Note: the PDK is modified. The flow below ran on IHP SG13G2 with a modified .lib file, in which the cells' delays, pin capacitances and power were randomly rescaled. The results are therefore not those of the original IHP SG13G2. The other PDK files (.lef, .gds, wire RC) are unchanged.

### config.mk
export PLATFORM = ihp-sg13g2
export DESIGN_NAME = led_rgb_ctrl
export DESIGN_NICKNAME = d
export VERILOG_FILES = /design/src/rtl/led_rgb_ctrl.sv
export SDC_FILE = /design/constraint.sdc
export NUM_CORES = 1
export LEC_CHECK = 0
export ABC_AREA = 1
export BUFFER_PORTS_ARGS = -buffer_cell sg13g2_buf_2
export CELL_PAD_IN_SITES_DETAIL_PLACEMENT = 0
export CELL_PAD_IN_SITES_GLOBAL_PLACEMENT = 1
export CORE_MARGIN = 25
export CORE_UTILIZATION = 35
export DETAILED_ROUTE_END_ITERATION = 16
export LIB_FILES = /design/modified/sg13g2_stdcell_typ_1p20V_25C.lib
export PLACE_DENSITY_LB_ADDON = 0.08
export SLEW_MARGIN = 0
export SYNTH_ARGS = -nofsm -noshare
export SYNTH_HDL_FRONTEND = slang
export SYNTH_SLANG_ARGS = --single-unit
### constraint.sdc
create_clock -name clk_in -period 1.9 [get_ports clk_in]
set_input_delay 0 -clock clk_in [delete_from_list [all_inputs] [get_ports clk_in]]
set_output_delay 0 -clock clk_in [all_outputs]
set_load 0.01 [all_outputs]
### src/rtl/led_rgb_ctrl.sv
`default_nettype none
// +--------------------------------------------------------------------------+
// | Module : led_rgb_ctrl                                                    |
// | Multi-channel RGB LED driver: off/steady/blink/counted-burst modes with  |
// | a shared blink prescaler. Define LED_RGB_PWM_EN for PWM dimming.         |
// | Rev    : 1.0  initial release                                            |
// +--------------------------------------------------------------------------+
module led_rgb_ctrl #(
   parameter int N_CH      = 1,
   parameter int BLINK_DIV = 25_000_000,
   parameter int PWM_W     = 4,
   parameter int BURST_W   = 4
) (
   input  logic                 clk_in,
   input  logic                 rst_n,
   input  logic [N_CH-1:0]      load,
   input  logic [3*N_CH-1:0]    color,
   input  logic [2*N_CH-1:0]    mode,
   input  logic [PWM_W-1:0]     duty,
   input  logic [BURST_W-1:0]   burst_cnt,
   output logic [3*N_CH-1:0]    rgb_out,
   output logic [N_CH-1:0]      busy
);

   localparam logic [1:0] c_MODE_OFF    = 2'b00;
   localparam logic [1:0] c_MODE_STEADY = 2'b01;
   localparam logic [1:0] c_MODE_BLINK  = 2'b10;
   localparam logic [1:0] c_MODE_BURST  = 2'b11;

   localparam int                 c_DIV_W    = $clog2(BLINK_DIV);
   localparam logic [c_DIV_W-1:0] c_DIV_LAST = c_DIV_W'(BLINK_DIV - 1);

   logic [c_DIV_W-1:0] r_presc;
   logic               w_tick;

   assign w_tick = (r_presc == c_DIV_LAST);

   always_ff @(posedge clk_in) begin
      if (!rst_n)      r_presc <= '0;
      else if (w_tick) r_presc <= '0;
      else             r_presc <= r_presc + 1'b1;
   end

`ifdef LED_RGB_PWM_EN
   logic [PWM_W-1:0] r_pwm_cnt;

   always_ff @(posedge clk_in) begin
      if (!rst_n) r_pwm_cnt <= '0;
      else        r_pwm_cnt <= r_pwm_cnt + 1'b1;
   end
`else
   logic w_unused_duty;
   assign w_unused_duty = ^duty;
`endif

   wire [3*N_CH-1:0] w_rgb;
   wire [N_CH-1:0]   w_busy;

   for (genvar i = 0; i < N_CH; i++) begin : g_ch
      logic [2:0]         r_color;
      logic [1:0]         r_mode;
      logic [BURST_W-1:0] r_rem;
      logic               r_phase;
      logic [2:0]         r_rgb;
      logic               r_busy;
      logic [1:0]         w_mode_in;
      logic               w_gate;
      logic               w_pwm_on;

      assign w_mode_in = mode[2*i +: 2];

`ifdef LED_RGB_PWM_EN
      logic [PWM_W-1:0] r_duty;
      // Full-scale duty must be solid on, not (2^W-1)/2^W.
      assign w_pwm_on = (r_duty == '1) | (r_pwm_cnt < r_duty);
`else
      assign w_pwm_on = 1'b1;
`endif

      always_comb begin
         w_gate = 1'b0;
         case (r_mode)
            c_MODE_OFF:    w_gate = 1'b0;
            c_MODE_STEADY: w_gate = 1'b1;
            default:       w_gate = r_phase;
         endcase
      end

      always_ff @(posedge clk_in) begin
         if (!rst_n) begin
            r_color <= '0;
            r_mode  <= c_MODE_OFF;
            r_rem   <= '0;
            r_phase <= 1'b0;
            r_rgb   <= '0;
            r_busy  <= 1'b0;
`ifdef LED_RGB_PWM_EN
            r_duty  <= '0;
`endif
         end else begin
            if (load[i]) begin
               r_color <= color[3*i +: 3];
               r_rem   <= burst_cnt;
               r_phase <= 1'b1;
               // An empty burst never becomes busy.
               r_mode  <= ((w_mode_in == c_MODE_BURST) && (burst_cnt == '0)) ?
                          c_MODE_OFF : w_mode_in;
`ifdef LED_RGB_PWM_EN
               r_duty  <= duty;
`endif
            end else if (w_tick) begin
               case (r_mode)
                  c_MODE_BLINK: r_phase <= ~r_phase;
                  c_MODE_BURST: begin
                     if (r_phase) begin
                        r_phase <= 1'b0;
                        r_rem   <= r_rem - 1'b1;
                     end else if (r_rem == '0) begin
                        r_mode  <= c_MODE_OFF;
                     end else begin
                        r_phase <= 1'b1;
                     end
                  end
                  default: ;
               endcase
            end
            r_rgb  <= r_color & {3{w_gate & w_pwm_on}};
            r_busy <= (r_mode == c_MODE_BURST);
         end
      end

      assign w_rgb[3*i +: 3] = r_rgb;
      assign w_busy[i]       = r_busy;
   end

   assign rgb_out = w_rgb;
   assign busy    = w_busy;

endmodule
`default_nettype wire

### ihp-sg13g2_excerpts/config.mk
# Excerpt of ihp-sg13g2/config.mk
# A value set with ?= is a default, which the design's own settings replace.
export DONT_USE_CELLS += \
sg13g2_lgcp_1 \
sg13g2_sighold \
sg13g2_slgcp_1 \
sg13g2_dfrbp_2
export CORE_MARGIN ?= 17.5
export PLACE_DENSITY ?= 0.65
export MIN_ROUTING_LAYER    ?= Metal2
export MAX_ROUTING_LAYER    ?= Metal5
### ihp-sg13g2_excerpts/tech.lef
# Excerpt of ihp-sg13g2/lef/sg13g2_tech.lef
LAYER Metal2
  TYPE ROUTING ;
  DIRECTION VERTICAL ;
  PITCH 0.48 ;
  WIDTH 0.20 ;
END Metal2
LAYER Metal3
  TYPE ROUTING ;
  DIRECTION HORIZONTAL ;
  PITCH 0.42 ;
  WIDTH 0.20 ;
END Metal3
LAYER Metal4
  TYPE ROUTING ;
  DIRECTION VERTICAL ;
  PITCH 0.48 ;
  WIDTH 0.20 ;
END Metal4
LAYER Metal5
  TYPE ROUTING ;
  DIRECTION HORIZONTAL ;
  PITCH 0.42 ;
  WIDTH 0.20 ;
END Metal5
# Excerpt of ihp-sg13g2/lef/sg13g2_stdcell.lef
SITE CoreSite
  CLASS CORE ;
  SIZE 0.48 BY 3.78 ;
END CoreSite
### ihp-sg13g2_excerpts/setRC.tcl
# Excerpt of ihp-sg13g2/setRC.tcl
# Resistance in kohm and capacitance in pF, per um of wire. Final timing uses extracted values instead.
set_layer_rc -layer Metal2 -resistance 2.53519E-03 -capacitance 1.69121E-04
set_layer_rc -layer Metal3 -resistance 1.54329E-03 -capacitance 1.82832E-04
set_layer_rc -layer Metal4 -resistance 6.31424E-04 -capacitance 1.66454E-04
set_layer_rc -layer Metal5 -resistance 6.84051E-04 -capacitance 8.57431E-05
set_wire_rc -signal -resistance 2.07259E-03 -capacitance 1.73072E-04
set_wire_rc -clock -resistance 2.48603E-03 -capacitance 1.44812E-04
### ihp-sg13g2_excerpts/modified/cells.lib
/* modified .lib (not the original values) */
/* An excerpt, not the whole library; the values are the modified ones that the flow read. Cells:
   for some kinds of gate, the type with the most total area after synthesis of run 1. Some cells of
   the worst setup path after layout of run 1 are included. Delay tables are given for some arcs of
   that path, cut to the rows and columns near its slews and loads. The other tables are samples,
   cut to their first index points. Other cells, attributes and tables are omitted. */
/* /design/modified/sg13g2_stdcell_typ_1p20V_25C.lib (modified) */
library (sg13g2_stdcell_typ_1p20V_25C) {
  delay_model : table_lookup;
  capacitive_load_unit (1,pf);
  leakage_power_unit : "1pW";
  time_unit : "1ns";
  voltage_unit : "1V";
  nom_voltage : 1.2;
  power_lut_template (POWER_7x7ds1) {
    variable_1 : input_transition_time;
    variable_2 : total_output_net_capacitance;
  }
  lu_table_template (TIMING_DELAY_7x7ds1) {
    variable_1 : input_net_transition;
    variable_2 : total_output_net_capacitance;
  }
  power_lut_template (passive_POWER_7x1ds1) {
    variable_1 : input_transition_time;
  }
  cell (sg13g2_a21oi_1) {
    area : 9.072;
    cell_leakage_power : 136.228;
    pin (Y) {
      direction : "output";
      function : "!((A1*A2)+B1)";
      timing () {
        related_pin : "A1";
        timing_sense : negative_unate;
        timing_type : combinational;
        cell_rise (TIMING_DELAY_7x7ds1) {
          index_1 ("0.0186, 0.0966, 0.174");
          index_2 ("0.001, 0.0234");
          values ( \
            "0.0426883, 0.16262", \
            "0.0661095, 0.192157", \
            "0.0789303, 0.216991" \
          );
        }
      }
    }
    pin (A1) {
      direction : "input";
      capacitance : 0.00313448;
    }
    pin (A2) {
      direction : "input";
      capacitance : 0.00317147;
    }
    pin (B1) {
      direction : "input";
      capacitance : 0.00299342;
    }
  }
  cell (sg13g2_and2_1) {
    area : 9.072;
    cell_leakage_power : 137.61;
    pin (X) {
      direction : "output";
      function : "(A*B)";
      timing () {
        related_pin : "A";
        timing_sense : positive_unate;
        timing_type : combinational;
        cell_rise (TIMING_DELAY_7x7ds1) {
          index_1 ("0.0186, 0.0966");
          index_2 ("0.001, 0.0234");
          values ( \
            "0.078894, 0.160748", \
            "0.1172, 0.200212" \
          );
        }
      }
    }
    pin (A) {
      direction : "input";
      capacitance : 0.00241543;
    }
    pin (B) {
      direction : "input";
      capacitance : 0.00240931;
    }
  }
  cell (sg13g2_buf_1) {
    area : 7.2576;
    cell_leakage_power : 228.356;
    pin (X) {
      direction : "output";
      function : "A";
      timing () {
        related_pin : "A";
        timing_sense : positive_unate;
        timing_type : combinational;
        cell_rise (TIMING_DELAY_7x7ds1) {
          index_1 ("0.0186, 0.0966, 0.174");
          index_2 ("0.001, 0.0234");
          values ( \
            "0.0447308, 0.103784", \
            "0.0746769, 0.134305", \
            "0.0934092, 0.153701" \
          );
        }
      }
    }
    pin (A) {
      direction : "input";
      capacitance : 0.00230866;
    }
  }
  cell (sg13g2_dfrbpq_1) {
    area : 48.9888;
    cell_leakage_power : 832.141;
    pin (Q) {
      direction : "output";
      function : "IQ";
      timing () {
        related_pin : "CLK";
        timing_sense : non_unate;
        timing_type : rising_edge;
        cell_rise (TIMING_DELAY_7x7ds1) {
          index_1 ("0.0186, 0.0966, 0.174");
          index_2 ("0.001, 0.0234, 0.039");
          values ( \
            "0.15006, 0.212694, 0.254277", \
            "0.186128, 0.249314, 0.291009", \
            "0.21077, 0.27384, 0.315524" \
          );
        }
      }
    }
    pin (CLK) {
      direction : "input";
      capacitance : 0.0025758;
      internal_power () {
        rise_power (passive_POWER_7x1ds1) {
          index_1 ("0.0186, 0.0966, 0.174");
          values ( \
            "0.00983165, 0.00948784, 0.00951134" \
          );
        }
      }
    }
    pin (D) {
      direction : "input";
      capacitance : 0.00132025;
    }
    pin (RESET_B) {
      direction : "input";
      capacitance : 0.00473059;
    }
    ff (IQ,IQN) {
      clear : "RESET_B'";
      clocked_on : "CLK";
      next_state : "D";
    }
  }
  cell (sg13g2_inv_1) {
    area : 5.4432;
    cell_leakage_power : 81.2741;
    pin (Y) {
      direction : "output";
      function : "!(A)";
      timing () {
        related_pin : "A";
        timing_sense : negative_unate;
        timing_type : combinational;
        cell_rise (TIMING_DELAY_7x7ds1) {
          index_1 ("0.0186, 0.0966, 0.174");
          index_2 ("0.001, 0.0234, 0.039");
          values ( \
            "0.0246776, 0.101876, 0.153764", \
            "0.0478001, 0.152855, 0.20681", \
            "0.0593512, 0.193236, 0.253484" \
          );
        }
      }
    }
    pin (A) {
      direction : "input";
      capacitance : 0.00283878;
    }
  }
  cell (sg13g2_nand2_1) {
    area : 7.2576;
    cell_leakage_power : 148.679;
    pin (Y) {
      direction : "output";
      function : "!(A*B)";
      internal_power () {
        related_pin : "B";
        rise_power (POWER_7x7ds1) {
          index_1 ("0.0186, 0.0966");
          index_2 ("0.001, 0.0234, 0.039");
          values ( \
            "0.00253196, 0.00272346, 0.00269143", \
            "0.00233394, 0.00254677, 0.00255351" \
          );
        }
      }
    }
    pin (A) {
      direction : "input";
      capacitance : 0.00297251;
    }
    pin (B) {
      direction : "input";
      capacitance : 0.00306746;
    }
  }
  cell (sg13g2_nand2_2) {
    area : 10.8864;
    pin (Y) {
      direction : "output";
      function : "!(A*B)";
      timing () {
        related_pin : "A";
        timing_sense : negative_unate;
        timing_type : combinational;
        cell_fall (TIMING_DELAY_7x7ds1) {
          index_1 ("0.0186, 0.0966, 0.174, 0.3294");
          index_2 ("0.001, 0.0468, 0.078");
          values ( \
            "0.0260935, 0.120778, 0.183286", \
            "0.0457443, 0.159692, 0.22296", \
            "0.0568318, 0.193492, 0.260641", \
            "0.0717554, 0.246672, 0.325169" \
          );
        }
      }
    }
    pin (A) {
      direction : "input";
      capacitance : 0.00575937;
    }
    pin (B) {
      direction : "input";
      capacitance : 0.00588452;
    }
  }
  cell (sg13g2_nand3_1) {
    area : 9.072;
    pin (Y) {
      direction : "output";
      function : "!(A*B*C)";
      timing () {
        related_pin : "A";
        timing_sense : negative_unate;
        timing_type : combinational;
        cell_fall (TIMING_DELAY_7x7ds1) {
          index_1 ("0.0186, 0.0966");
          index_2 ("0.001, 0.0234, 0.039");
          values ( \
            "0.0412938, 0.169428, 0.256908", \
            "0.0652554, 0.204056, 0.292034" \
          );
        }
      }
    }
    pin (A) {
      direction : "input";
      capacitance : 0.00296616;
    }
    pin (B) {
      direction : "input";
      capacitance : 0.00309977;
    }
    pin (C) {
      direction : "input";
      capacitance : 0.00306855;
    }
  }
  cell (sg13g2_nand4_1) {
    area : 10.8864;
    pin (Y) {
      direction : "output";
      function : "!(A*B*C*D)";
      timing () {
        related_pin : "A";
        timing_sense : negative_unate;
        timing_type : combinational;
        cell_fall (TIMING_DELAY_7x7ds1) {
          index_1 ("0.0186, 0.0966, 0.174, 0.3294");
          index_2 ("0.001, 0.0234");
          values ( \
            "0.0537137, 0.222037", \
            "0.0782868, 0.253331", \
            "0.0956008, 0.28458", \
            "0.120381, 0.341055" \
          );
        }
      }
    }
    pin (A) {
      direction : "input";
      capacitance : 0.00295716;
    }
    pin (B) {
      direction : "input";
      capacitance : 0.00310065;
    }
    pin (C) {
      direction : "input";
      capacitance : 0.00311994;
    }
    pin (D) {
      direction : "input";
      capacitance : 0.00308932;
    }
  }
  cell (sg13g2_nor2_1) {
    area : 7.2576;
    cell_leakage_power : 101.167;
    pin (Y) {
      direction : "output";
      function : "!(A+B)";
      internal_power () {
        related_pin : "B";
        rise_power (POWER_7x7ds1) {
          index_1 ("0.0186, 0.0966, 0.174");
          index_2 ("0.001, 0.0234");
          values ( \
            "0.00343525, 0.00407778", \
            "0.00330696, 0.00368824", \
            "0.00354394, 0.00365422" \
          );
        }
      }
    }
    pin (A) {
      direction : "input";
      capacitance : 0.00364882;
    }
    pin (B) {
      direction : "input";
      capacitance : 0.00350287;
    }
  }
  cell (sg13g2_nor2_2) {
    area : 10.8864;
    pin (Y) {
      direction : "output";
      function : "!(A+B)";
      timing () {
        related_pin : "B";
        timing_sense : negative_unate;
        timing_type : combinational;
        cell_rise (TIMING_DELAY_7x7ds1) {
          index_1 ("0.0966, 0.174, 0.3294");
          index_2 ("0.001, 0.0234");
          values ( \
            "0.0510691, 0.13191", \
            "0.0615245, 0.159997", \
            "0.0760245, 0.202947" \
          );
        }
      }
    }
    pin (A) {
      direction : "input";
      capacitance : 0.00696398;
    }
    pin (B) {
      direction : "input";
      capacitance : 0.00672518;
    }
  }
  cell (sg13g2_nor2b_1) {
    area : 9.072;
    pin (Y) {
      direction : "output";
      function : "!(A+!B_N)";
      timing () {
        related_pin : "B_N";
        timing_sense : positive_unate;
        timing_type : combinational;
        cell_fall (TIMING_DELAY_7x7ds1) {
          index_1 ("0.0186, 0.0966");
          index_2 ("0.001, 0.0234");
          values ( \
            "0.0583394, 0.11179", \
            "0.0914006, 0.14602" \
          );
        }
      }
    }
    pin (A) {
      direction : "input";
      capacitance : 0.00350818;
    }
    pin (B_N) {
      direction : "input";
      capacitance : 0.00271912;
    }
  }
  cell (sg13g2_nor2b_2) {
    area : 12.7008;
    pin (Y) {
      direction : "output";
      function : "!(A+!B_N)";
      timing () {
        related_pin : "A";
        timing_sense : negative_unate;
        timing_type : combinational;
        cell_rise (TIMING_DELAY_7x7ds1) {
          index_1 ("0.0186, 0.0966, 0.174, 0.3294, 0.6408");
          index_2 ("0.001, 0.0468");
          values ( \
            "0.0304147, 0.165249", \
            "0.0507922, 0.200221", \
            "0.0610862, 0.233464", \
            "0.0753899, 0.290727", \
            "0.0938328, 0.377159" \
          );
        }
      }
    }
    pin (A) {
      direction : "input";
      capacitance : 0.00680598;
    }
    pin (B_N) {
      direction : "input";
      capacitance : 0.00321656;
    }
  }
  cell (sg13g2_o21ai_1) {
    area : 9.072;
    cell_leakage_power : 165.898;
    pin (Y) {
      direction : "output";
      function : "!((A1+A2)*B1)";
      timing () {
        related_pin : "A1";
        timing_sense : negative_unate;
        timing_type : combinational;
        cell_rise (TIMING_DELAY_7x7ds1) {
          index_1 ("0.0186, 0.0966");
          index_2 ("0.001, 0.0234");
          values ( \
            "0.0681783, 0.2281", \
            "0.0972553, 0.261153" \
          );
        }
      }
    }
    pin (A1) {
      direction : "input";
      capacitance : 0.00337155;
    }
    pin (A2) {
      direction : "input";
      capacitance : 0.0033406;
    }
    pin (B1) {
      direction : "input";
      capacitance : 0.00320963;
    }
  }
  cell (sg13g2_or3_1) {
    area : 12.7008;
    cell_leakage_power : 137.773;
    pin (X) {
      direction : "output";
      function : "(A+B+C)";
      timing () {
        related_pin : "A";
        timing_sense : positive_unate;
        timing_type : combinational;
        cell_rise (TIMING_DELAY_7x7ds1) {
          index_1 ("0.0186, 0.0966");
          index_2 ("0.001, 0.0234, 0.039");
          values ( \
            "0.0548729, 0.112367, 0.149521", \
            "0.0896257, 0.147455, 0.184575" \
          );
        }
      }
    }
    pin (A) {
      direction : "input";
      capacitance : 0.00347627;
    }
    pin (B) {
      direction : "input";
      capacitance : 0.00338702;
    }
    pin (C) {
      direction : "input";
      capacitance : 0.00322013;
    }
  }
  cell (sg13g2_tiehi) {
    area : 7.2576;
    cell_leakage_power : 100.454;
    pin (L_HI) {
      direction : "output";
      function : "1";
    }
  }
  cell (sg13g2_xor2_1) {
    area : 14.5152;
    cell_leakage_power : 251.351;
    pin (X) {
      direction : "output";
      function : "(A^B)";
      timing () {
        related_pin : "A";
        timing_sense : non_unate;
        timing_type : combinational;
        cell_rise (TIMING_DELAY_7x7ds1) {
          index_1 ("0.0186, 0.0966, 0.174");
          index_2 ("0.001, 0.0234, 0.039");
          values ( \
            "0.073995, 0.24024, 0.354102", \
            "0.110048, 0.281946, 0.396178", \
            "0.132111, 0.317054, 0.432242" \
          );
        }
      }
    }
    pin (A) {
      direction : "input";
      capacitance : 0.0052282;
    }
    pin (B) {
      direction : "input";
      capacitance : 0.00467341;
    }
  }
}
(results with the modified .lib)
; Cells and area after synthesis of run 1, for the excerpt's cell types
[synth_cells_by_type]
columns = lib_cell, n, total_area_um2
row1 = dfrbpq_1, 39, 1910.6
row2 = nand2_1, 35, 254.0
row3 = nor2_1, 28, 203.2
row4 = inv_1, 34, 185.1
row5 = a21oi_1, 18, 163.3
row6 = o21ai_1, 12, 108.9
row7 = nand4_1, 8, 87.1
row8 = nor2_2, 4, 43.5
row9 = nor2b_2, 3, 38.1
row10 = xor2_1, 2, 29.0
row11 = nand3_1, 3, 27.2
row12 = nor2b_1, 3, 27.2
row13 = buf_1, 3, 21.8
row14 = nand2_2, 2, 21.8
row15 = or3_1, 1, 12.7
row16 = and2_1, 1, 9.1
row17 = tiehi, 1, 7.3
row18 = types not in the excerpt (5), 33, 328.4
row19 = total, 230, 3478.2

; Worst setup path after layout of run 1, arc by arc
; With extracted wires. A load is pins plus wire; the timer also models wire resistance, so a delay can differ from the table's value at that load.
[layout_launch]
path_type = register to register
launch_clock_arrival_ns = 0.1987
[layout_arcs]
columns = lib_cell, pins, edges, wire_delay_in_ns, input_transition_ns, fanout, load_pF, cell_delay_ns, out_arrival_ns
row1 = dfrbpq_1, CLK->Q, rise->rise, 0.0000, 0.0356, 4, 0.0169, 0.2023, 0.4010
row2 = nand3_1, A->Y, rise->fall, 0.0002, 0.0734, 2, 0.0121, 0.1255, 0.5266
row3 = nor2b_2, A->Y, fall->rise, 0.0001, 0.1173, 4, 0.0166, 0.1064, 0.6331
row4 = nand4_1, A->Y, rise->fall, 0.0002, 0.0954, 3, 0.0168, 0.2010, 0.8344
row5 = nor2b_2, A->Y, fall->rise, 0.0002, 0.2017, 3, 0.0146, 0.1171, 0.9517
row6 = nand4_1, A->Y, rise->fall, 0.0001, 0.1000, 3, 0.0179, 0.2112, 1.1630
row7 = nor2_2, B->Y, fall->rise, 0.0002, 0.2126, 4, 0.0190, 0.1496, 1.3127
row8 = nand2_2, A->Y, rise->fall, 0.0001, 0.1261, 2, 0.0164, 0.0910, 1.4038
row9 = nor2b_2, A->Y, fall->rise, 0.0002, 0.0704, 3, 0.0180, 0.0974, 1.5014
row10 = nand4_1, A->Y, rise->fall, 0.0001, 0.0940, 1, 0.0042, 0.1020, 1.6035
row11 = nor2b_1, B_N->Y, fall->fall, 0.0000, 0.0859, 1, 0.0026, 0.0909, 1.6944
[layout_capture]
arrival_ns = 1.6944
t_required_ns = 1.9925
slack_ns = 0.2981

(results with the modified .lib)
==> results of run 1 <==
-- area by class of cell --
type,instances,area [um2]
Fill cell,603,5180
Inverter,34,185
Multi-Input combinational cell,153,1350
Sequential cell,39,1910
Timing Repair Buffer,29,292
Tie cell,39,283
Clock buffer,10,140
-- critical path: stages, from the launching register on --
cell and delay [ns]:
dfrbpq_1 0.20, nand3_1 0.13, nor2b_2 0.11, nand4_1 0.20
nor2b_2 0.12, nand4_1 0.21, nor2_2 0.15, nand2_2 0.09
nor2b_2 0.10, nand4_1 0.10, nor2b_1 0.09
-- registers in the layout, summed over array words and instances (netlist names) --
signal and flops:
busy 1, g_ch.r_mode 2, rgb_out 3, g_ch.r_color 3, g_ch.r_phase 1, g_ch.r_rem 4
r_presc 25
-- power by group --
part            total, W  internal [W]  switching, W
combinational  0.0000842     0.0000409     0.0000432
sequential       0.00102       0.00101    0.00000796
clock           0.000394      0.000222      0.000172
total            0.00149       0.00127      0.000223
-- synthesized netlist by cell type --
library cell | instances | share of area
nor2_2 | 4 | 0.013
nor2b_2 | 3 | 0.011
and2_1 | 1 | 0.0026
nand3_1 | 3 | 0.0078
dfrbpq_1 | 39 | 0.55
or3_1 | 1 | 0.0037
xor2_1 | 2 | 0.0083
nand2_2 | 2 | 0.0063
buf_1 | 3 | 0.0063
nand2b_1 | 3 | 0.0078
inv_1 | 34 | 0.053
nor2b_1 | 3 | 0.0078
nand4_1 | 8 | 0.025
nand2_1 | 35 | 0.073
nor3_1 | 22 | 0.057
nor3_2 | 2 | 0.0094
o21ai_1 | 12 | 0.031
tiehi | 1 | 0.0021
nor4_1 | 5 | 0.016
a21oi_1 | 18 | 0.047
nor2_1 | 28 | 0.058
xnor2_1 | 1 | 0.0042
-- kinds of logic after synthesis --
group | after synthesis
other | 1
XOR/XNOR | 3
AND/OR/NAND/NOR | 120
flip-flops | 39
AO/OA/AOI/OAI | 30
buffers and inverters | 37
-- layout by cell type, fill, tap and decap left out, drive strengths merged --
cell type | netlist | layout
dfrbpq | 39 | 39
tiehi | 1 | 39
nand2 | 37 | 37
inv | 34 | 34
buf | 3 | 33
nor2 | 32 | 32
nor3 | 24 | 24
a21oi | 18 | 18
o21ai | 12 | 12
nand4 | 8 | 8
dlygate4sd3 | 0 | 6
nor2b | 6 | 6
nor4 | 5 | 5
nand3 | 3 | 3
nand2b | 3 | 3
xor2 | 2 | 2
and2 | 1 | 1
or3 | 1 | 1
xnor2 | 1 | 1
-- per-layer routing --
layer	track usage	vias up	share of wire	routed length (um)
Metal4	0	0	0.0046	24
Metal3	0.0598	4	0.45	2370
Metal1	-	894	-	-
Metal5	0	-	0	0
Metal2	0.0892	577	0.54	2860
-- path summary, 6_finish.rpt --
check / slack [ns] / cells past startpoint / from / end
worst max-delay path: 0.30 / 10 / r_presc[0] / r_presc[24]
worst min-delay path: 0.01 / 4 / load / g_ch[0].r_mode[0]
worst max register to register: 0.30 / 10 / r_presc[0] / r_presc[24]
worst min register to register: 0.28 / 1 / r_presc[0] / r_presc[0]
-- stage by stage --
stage	util	cell area (um2)	hold WS, ns	cells
after CTS	0.446	4160	0.00903	304
after detailed placement	0.420	3930	0.178	288
final	0.446	4160	0.0146	304
after floorplan	-	3750	0.0841	268
after global routing	0.446	4160	0.00216	304
after global placement	0.420	3930	0.172	288
==> metrics list, run 1 <==
- After clock tree synthesis, the setup repair step added 0 buffers.
* Crit start category: register
- Simple-gate share of the synthesized area: 0.298
* Die height: 150 um
* TritonCTS Buffers: 9
* Sequential share of the synthesized area: 0.549
* Peak VDD IR: 1800 uV
- The final layout contains routed wiring with a total length of 5.25 mm.
- CTS built an H-tree with a depth of 3.
- RSZ-0062 raised after global routing: no
- Of the total synthesized cell area, the portion taken by XOR and XNOR cells is 0.0125.
- Aggregate negative setup slack: 0 ns
* Root buffer cell: buf_4
- Post-placement setup slack: 0.293 ns
- At the worst endpoint, the required time is 1.99 ns.
- The first TritonRoute pass finished after 4 iterations.
- Number of synthesized register bits: 39
- Of the cells placed in the final design, the portion with a size suffix greater than 1 is 0.118.
- Final cycle utilization of the critical path: 0.843
* CTS Sinks: 39
* Count of instances resized after the clock tree is built: 0
- Initial core utilization: 0.372
* Final setup violation count: 0
- Antenna diode count: 0
* Average wire length per cell after detail routing: 17.3 um
- In this run the worst hold path is classified as in2reg.
* Total number of vias: 1,475
- Final ANT Viol Nets: 0
- Area Overhead vs Synth: 19.7%
- The wire-length estimate of the detail-placed layout is 4.05 mm.
- Min cycle time layout: 1.60 ns
- For this run, the top clock speed supported by timing is 624 MHz.
* Critical path fanouts, max: 4
* Number of violations reported at the end of detailed-routing iteration 0: 38
- The number of global-route vias before repair is 1,594.
- In this run the deepest clock path goes through 2 buffers.
- The flow ran to the end, and the final reports show no timing, DRC or antenna violations.
* Endpoints failing hold: 0
- Worst Max-Slew Pin Slew: 0.213 ns
- DRC errors left: 0
- Pin placement for this block handled 20 I/O pins.
- Across the run, the number of max-cap violations was 0.
* Fraction of the mapped netlist area in compound gates: 0.0782
* Die ar.: 22,400 um2
* Data arrival time of the worst path: 1.69 ns
- Setup skew after layout: 0.00165 ns
- Counting distinct cell types in the post-synthesis netlist gives 22.
- After synthesis, the largest family of logic cells by area is simple AND/OR/NAND/NOR gates.
* Number of antenna violations at the first check in global routing: 0
- Summing internal, switching and leakage power gives 0.00149 W.
* Average via count per standard cell: 4.85
- Number of buffers inserted by port buffering: 15
* Netlist area before placement: 3480 um2
* Clock tree from TritonCTS: done
- The flow inserted 0 tap cells.
- The cell count after synthesis came out at 230.
- Clock-pin slew was measured on the worst setup and hold paths at 0.04 ns.
- Mux cell area share after synthesis: 0
- The number of max-slew violations in the final report is 0.
- The number of max-fanout violations in the final report is 0.
- At the later pin of the worst-skew pair, clock insertion delay measures 0.20 ns.
- The core region is 9340 um2.
- First-pass GRT wire length: 8.93 mm
- For this design the ratio of total power to cell area is 359 nW/um2.
- Endpoint class of the critical path: register
- For this design the static power due to leakage is 568 nW.
- Across every metal layer, demand over resource in global routing totals 0.0364.
- Summed over all layers, the global routing overflow is 0.
- Worst-case setup margin in the final layout: 0.298 ns
- Final RePlAce weighted congestion: 0.462
- Die Wd: 150 um
- # rows: 25
- Mean post-synth cell area: 15.1 um2
* Synthesis warning total: 1
* Worst max-slew margin expressed relative to the limit: 0.915
* Maximum number of pins on one net before global-route repair: 9
- Post-cts hold buffer count: 6
- Worst setup path class: reg2reg
- Number of nets in the layout: 321
No activity file was read; power rests on OpenSTA's default activity.
==> run 2, diff against run 1 <==
- clock period: 1.9 -> 1.6 ns (I/O delays scaled with it)
(results with the modified .lib)
==> run 2 against run 1 <==
Effect of this change: global-route usage barely moved; via count rose by 11%; combinational power rose by 26%; routed wire length rose by 8.5%; largest power group unchanged; register-to-register slack got worse by 0.24 ns; sequential share of layout area fell by 2.4 points; critical path depth rose by 10; critical path type unchanged.
==> metrics list, run 2 (synthesis gave the netlist of run 1 again) <==
- Crit start category: register
- Average wire length per cell after detail routing: 17.1 um
* Number of maximum-capacitance violations: 0
- Launching element of the worst setup path: r_presc[0]
- At the pin with the least slew margin, the transition time is 0.208 ns.
- Final instance area: 4410 um2
* Worst max-slew margin expressed relative to the limit: 0.917
- The routed layout has 1,643 vias.
- Sequence of cells on the critical path: nand3_1 > buf_1 > buf_1 > buf_1 > buf_1 > buf_1 > buf_1 > buf_1 > buf_1 > buf_1 > buf_1 > buf_1 > buf_1 > buf_1 > buf_1 > buf_1 > buf_1 > inv_2 > nor2_2 > nor3_2
- Clock-pin slew was measured on the worst setup and hold paths at 0.04 ns.
- First-pass GRT wire length: 8.69 mm
- Static Leakage: 554 nW
- Number of levels in the clock H-tree: 3
* Final routed wirelength across all metal layers: 5.70 mm
* Post-detail-place hpwl: 4.14 mm
- The later pin in the worst-skew pair is clocked with a latency of 0.20 ns.
- Placed Area: 3960 um2
- Antenna diode count: 0
- I/O pin total: 20
- Min cycle time layout: 1.54 ns
- Final Util: 0.472
* CTS Sinks: 39
- Ratio of cells with drive above 1 in the final layout: 0.132
* Worst setup path class: reg2reg
* Min-Delay Path Class: in2reg
- The number of placed instances, taps included, is 292.
- Number of buffers inserted by port buffering: 15
* TritonCTS Buffers: 9
* Worst Min Path Start: load
* Endpoint class of the critical path: register
- Gr ovfl total: 0
* RSZ-0062 raised after global routing: yes
* Final cycle utilization of the critical path: 0.963
- The flow inserted 0 tap cells.
- Setup skew after layout: 0.00338 ns
- The count of nets left with antenna violations once routing finished came out at 0.
* Commonest cells after routing, fill and taps aside: 39 x tiehi, 37 x dfrbpq_1, 37 x buf_1, 33 x inv_1, 33 x nand2_1
- Maximum number of pins on one net before global-route repair: 9
* Average via count per standard cell: 4.92
- In this run the deepest clock path goes through 2 buffers.
* Max-fanout violation count: 0
- Setup violations remaining at the end of the flow were counted as 0.
- After floorplanning, the core was sized to cover 9340 um2.
* Die ar.: 22,400 um2
- Across the VDD grid, the largest voltage drop is 2180 uV.
- For this run, the top clock speed supported by timing is 649 MHz.
* R2r startpoint: r_presc[0]
* Areal power density over the cells: 405 nW/um2
- The register with the most flip-flops in the final layout is r_presc.
- The area growth from synthesis to layout is 26.7%.
- Max-slew violation total from the final report: 0
- In the final layout, the registers with the most flip-flops are r_presc: 25 flops, g_ch.r_rem: 4 flops.
- On the critical path, the stage with the largest delay is an instance of dfrbpq_2.
- For this run, design rule violations remaining after detail routing come to 0.
* Vias in the first global route: 1,547
* Root buffer cell: buf_4
- Global-route total usage across every layer: 0.0362
* Initial core utilization: 0.372
- Excluding fillers, the count of instances in the completed layout stands at 334.
- Endpoints failing hold: 0
* Number of antenna violations at the first check in global routing: 0
* Clock tree from TritonCTS: done
- Delay of the slowest critical-path stage: 0.18 ns
* Metal3 routed WL: 2.47 mm
- Critical path fanouts, max: 3
* Metal4 Routed Length: 43 um
- Crit-path leading delay family: buffers and inverters
* # rows: 25
* Number of nets in the layout: 351
* Pre-Repair DR Iteration Count: 4
- Post-placement setup slack: 0.113 ns
- Setup slack closes at 0.0593 ns.
* Die Wd: 150 um
- Internal reg-to-reg setup slack: 0.06 ns
- Max reg flops: 25
* Cell type with the highest occurrence count on the critical path: buf_1
- The flow ran to the end, and the final reports show no timing, DRC or antenna violations.
- Leaving out fill and tap cells, the most frequent cell in the layout is tiehi.
- The number of buffers and inverters on the critical path is 17.
- The congestion estimate from routability-driven global placement came to 0.467.
- Endpoint required time on the critical path: 1.68 ns
- The completed layout was analyzed and its total power is 0.00179 W.
* Number of violations reported at the end of detailed-routing iteration 0: 61
- The die is 150 um tall.
- The detailed router put a total of 3.19 mm of wire on Metal2.
* Data arrival time of the worst path: 1.62 ns
-- run 2: worst paths after layout --
kind,endpoint,cells after the start
worst min-delay path,g_ch[0].r_mode[0],4
worst max register to register,r_presc[3],20
worst max-delay path,r_presc[3],20
worst min register to register,rgb_out[0],2
-- run 2: report_power, final --
group / internal (W) / switching (W) / total [W]
Combinational: 0.0000520 / 0.0000541 / 0.000106
Clock: 0.000264 / 0.000210 / 0.000474
Sequential: 0.00120 / 0.00000869 / 0.00121
-- run 2: layout make-up --
cell class	count	area, um2
flip-flops and latches	39	1910
multi-input cells	153	1370
fillers	584	4940
clock buffers	10	140
repair buffers	59	512
tie cells	39	283
inverters	34	187
-- run 2: worst min-delay path, stage by stage --
cell and delay (ns):
buf_2 0.06, a21oi_1 0.04, nand2_1 0.03, a21oi_1 0.04
-- run 2: repair_timing --
action / in CTS / in global routing
hold buffers: 6 / 0
hold endpoints to repair: 5 / 0
setup buffers: 0 / 27
resized for setup: 0 / 8
setup endpoints to repair: 0 / 13
-- run 2: through the flow --
step	hold slack (ns)	TNS (ns)
after global placement	0.171	0
after global routing	0.0228	-0.160
after floorplan	0.0841	0
after detailed placement	0.175	0
after CTS	0.0208	0
final	0.0217	0
-- run 2: layer usage --
layer,up-vias,GRT usage,share of wire
Metal1,949,-,-
Metal2,683,0.0901,0.56
Metal3,11,0.0585,0.43
Metal4,0,0,0.0075
Metal5,-,0,0
==> run 3, diff against run 2 <==
- RECOVER_POWER: unset -> 100
(results with the modified .lib)
==> run 3 against run 2 <==
Effect of this change: sequential power hardly changed; largest power group unchanged; clock-buffer cell count stayed put; first-iteration DRC count rose by 4.9%; worst setup slack about the same; utilization decreased by 0.097 points; via count is 0.24% higher.
==> metrics list, run 3 (synthesis gave the netlist of run 1 again) <==
- IR analysis of the VDD net gives a maximum drop of 2180 uV.
- Data arrives at the worst endpoint at 1.62 ns.
- After the first detailed-routing iteration, the DRC count stood at 64.
* Total routed wire length on the Metal2 layer: 3.17 mm
- Crit start category: register
- The design draws 0.00178 W.
- Wires add up to 5.70 mm.
* Gr ovfl total: 0
- Number of maximum-capacitance violations: 0
* Die height: 150 um
- Number of well taps: 0
- Vias in the first global route: 1,547
* Cell count after placement: 292
- Endpoint required time on the critical path: 1.68 ns
- Aggregate negative setup slack: 0 ns
* Outcome: complete, no violations
- Clock-pin slew was measured on the worst setup and hold paths at 0.04 ns.
* Commonest cells after routing, fill and taps aside: 42 x buf_1, 39 x tiehi, 37 x dfrbpq_1, 33 x inv_1, 33 x nand2_1
- Static Leakage: 555 nW
- Number of fill cells: 584
- The clock reaches the later pin of the worst-skew pair after 0.20 ns.
* Number of buffers inserted by port buffering: 15
- From left edge to right edge, the die measures 150 um.
* Maximum number of pins on one net before global-route repair: 9
- Ratio of cells with drive above 1 in the final layout: 0.117
- The worst setup path is captured at a register.
* Final ANT Viol Nets: 0
- Areal power density over the cells: 406 nW/um2
- Worst Max-Slew Pin Slew: 0.207 ns
- DRC errors left: 0
* Largest registers in the final layout: r_presc: 25 flops, g_ch.r_rem: 4 flops
- The first detailed-routing pass took 4 iterations.
- Clock tree synthesis selected as its root buffer the cell buf_4.
* CTS Sinks: 39
- Number of antenna violations at the first check in global routing: 0
- After the last flow step, the layout net total stands at 351.
* RSZ-0062 raised after global routing: yes
- Floorplan core area: 9340 um2
- Setup violations remaining at the end of the flow were counted as 0.
- For this run, the number of standard cells in the final layout without fillers is 334.
- Min-Delay Path Class: in2reg
- The initial utilization of the core area, before any placement, comes to 0.372.
* Average wire length per cell after detail routing: 17.1 um
- Clock skew on the completed layout was measured at 0.00351 ns.
- Along the worst path, the maximum fanout reaches 3.
- Metal3 routed WL: 2.48 mm
* Area Overhead vs Synth: 26.4%
- TritonCTS Buffers: 9
- Using the TritonRoute via totals, the vias-per-cell ratio works out to 4.93.
* Max-slew violation total from the final report: 0
- Number of levels in the clock H-tree: 3
- At the end of routability-driven placement, the weighted congestion stood at 0.467.
* Largest reg by FF count: r_presc
- Leading cell type in the layout, fill and taps excluded: buf_1
* Fmax: 649 MHz
- Final cycle utilization of the critical path: 0.963
- Detailed routing placed a total of 50 um of wire on Metal4.
- The register with the most flip-flops in the layout has 25 of them.
- I/O pin total: 20
- Maximum clock path buffer count: 2
- Worst setup path class: reg2reg
- Post-detail-place hpwl: 4.14 mm
* Total number of vias: 1,647
- Die ar.: 22,400 um2
- # rows: 25
- Antenna diode count: 0
- Headroom to the max-slew limit came out at 0.917.
- Clock tree from TritonCTS: done
- For this run, the total global-route usage over all layers was measured as 0.0362.
* Endpoints failing hold: 0
- Min cycle time layout: 1.54 ns
* Max-fanout violation count: 0
* First-pass GRT wire length: 8.69 mm
## run 3: cell count changes in the layout (fill, tap and decap cells not counted)
cell   before  now
buf_1      37   42
buf_2      17   12
## run 3: power by group
| part | switching, W | internal (W) | total, W |
|---|---|---|---|
| logic | 0.0000540 | 0.0000512 | 0.000105 |
| registers | 0.00000864 | 0.00120 | 0.00121 |
| clock network | 0.000209 | 0.000264 | 0.000473 |
| total | 0.000272 | 0.00151 | 0.00178 |
## run 3: per-stage QoR
| step | instance area (um2) | utilization | hold slack (ns) | setup WS (ns) |
|---|---|---|---|---|
| finish | 4400 | 0.471 | 0.0218 | 0.0593 |
| global route | 4400 | 0.471 | 0.0228 | -0.0829 |
| CTS | 4190 | 0.449 | 0.0208 | 0.0979 |
| detailed placement | 3960 | 0.423 | 0.175 | 0.113 |
| global placement | 3960 | 0.423 | 0.171 | 0.118 |
| floorplan | 3750 | - | 0.0841 | 0.179 |
## run 3: final timing paths
check / start / cells after the start / to / slack (ns)
worst max-delay path: r_presc[0] / 20 / r_presc[3] / 0.06
worst min-delay path: load / 4 / g_ch[0].r_mode[0] / 0.02
worst max register to register: r_presc[0] / 20 / r_presc[3] / 0.06
worst min register to register: g_ch[0].r_color[0] / 2 / rgb_out[0] / 0.29
## run 3: metal layers
layer   vias up  track usage  share of wire
Metal1      949            -              -
Metal2      685       0.0901           0.56
Metal3       13       0.0585           0.43
Metal4        0            0         0.0088
Metal5        -            0              0
## run 3: layout make-up
| cell class | instances | area, um2 | share of cell area |
|---|---|---|---|
| inverter | 34 | 187 | 0.0425 |
| sequential | 39 | 1910 | 0.435 |
| tie | 39 | 283 | 0.0644 |
| timing repair buffer | 59 | 503 | 0.114 |
| multi-input combinational | 153 | 1370 | 0.312 |
| clock buffer | 10 | 140 | 0.0318 |
## run 3: worst max-delay path, cell delays in order (launching register included)
cell and delay [ns]:
dfrbpq_2 0.18, nand3_1 0.12, buf_1 0.09, buf_1 0.06, buf_1 0.06, buf_1 0.06
buf_1 0.06, buf_1 0.06, buf_1 0.07, buf_1 0.06, buf_1 0.05, buf_1 0.05
buf_1 0.06, buf_1 0.06, buf_1 0.06, buf_1 0.05, buf_1 0.06, buf_1 0.06
inv_2 0.04, nor2_2 0.04, nor3_2 0.08
## run 3: repair_timing
action	in CTS	in global routing
gates resized for setup	0	8
hold endpoints to repair	5	0
hold buffers	6	0
setup endpoints to repair	0	13
setup buffers	0	27
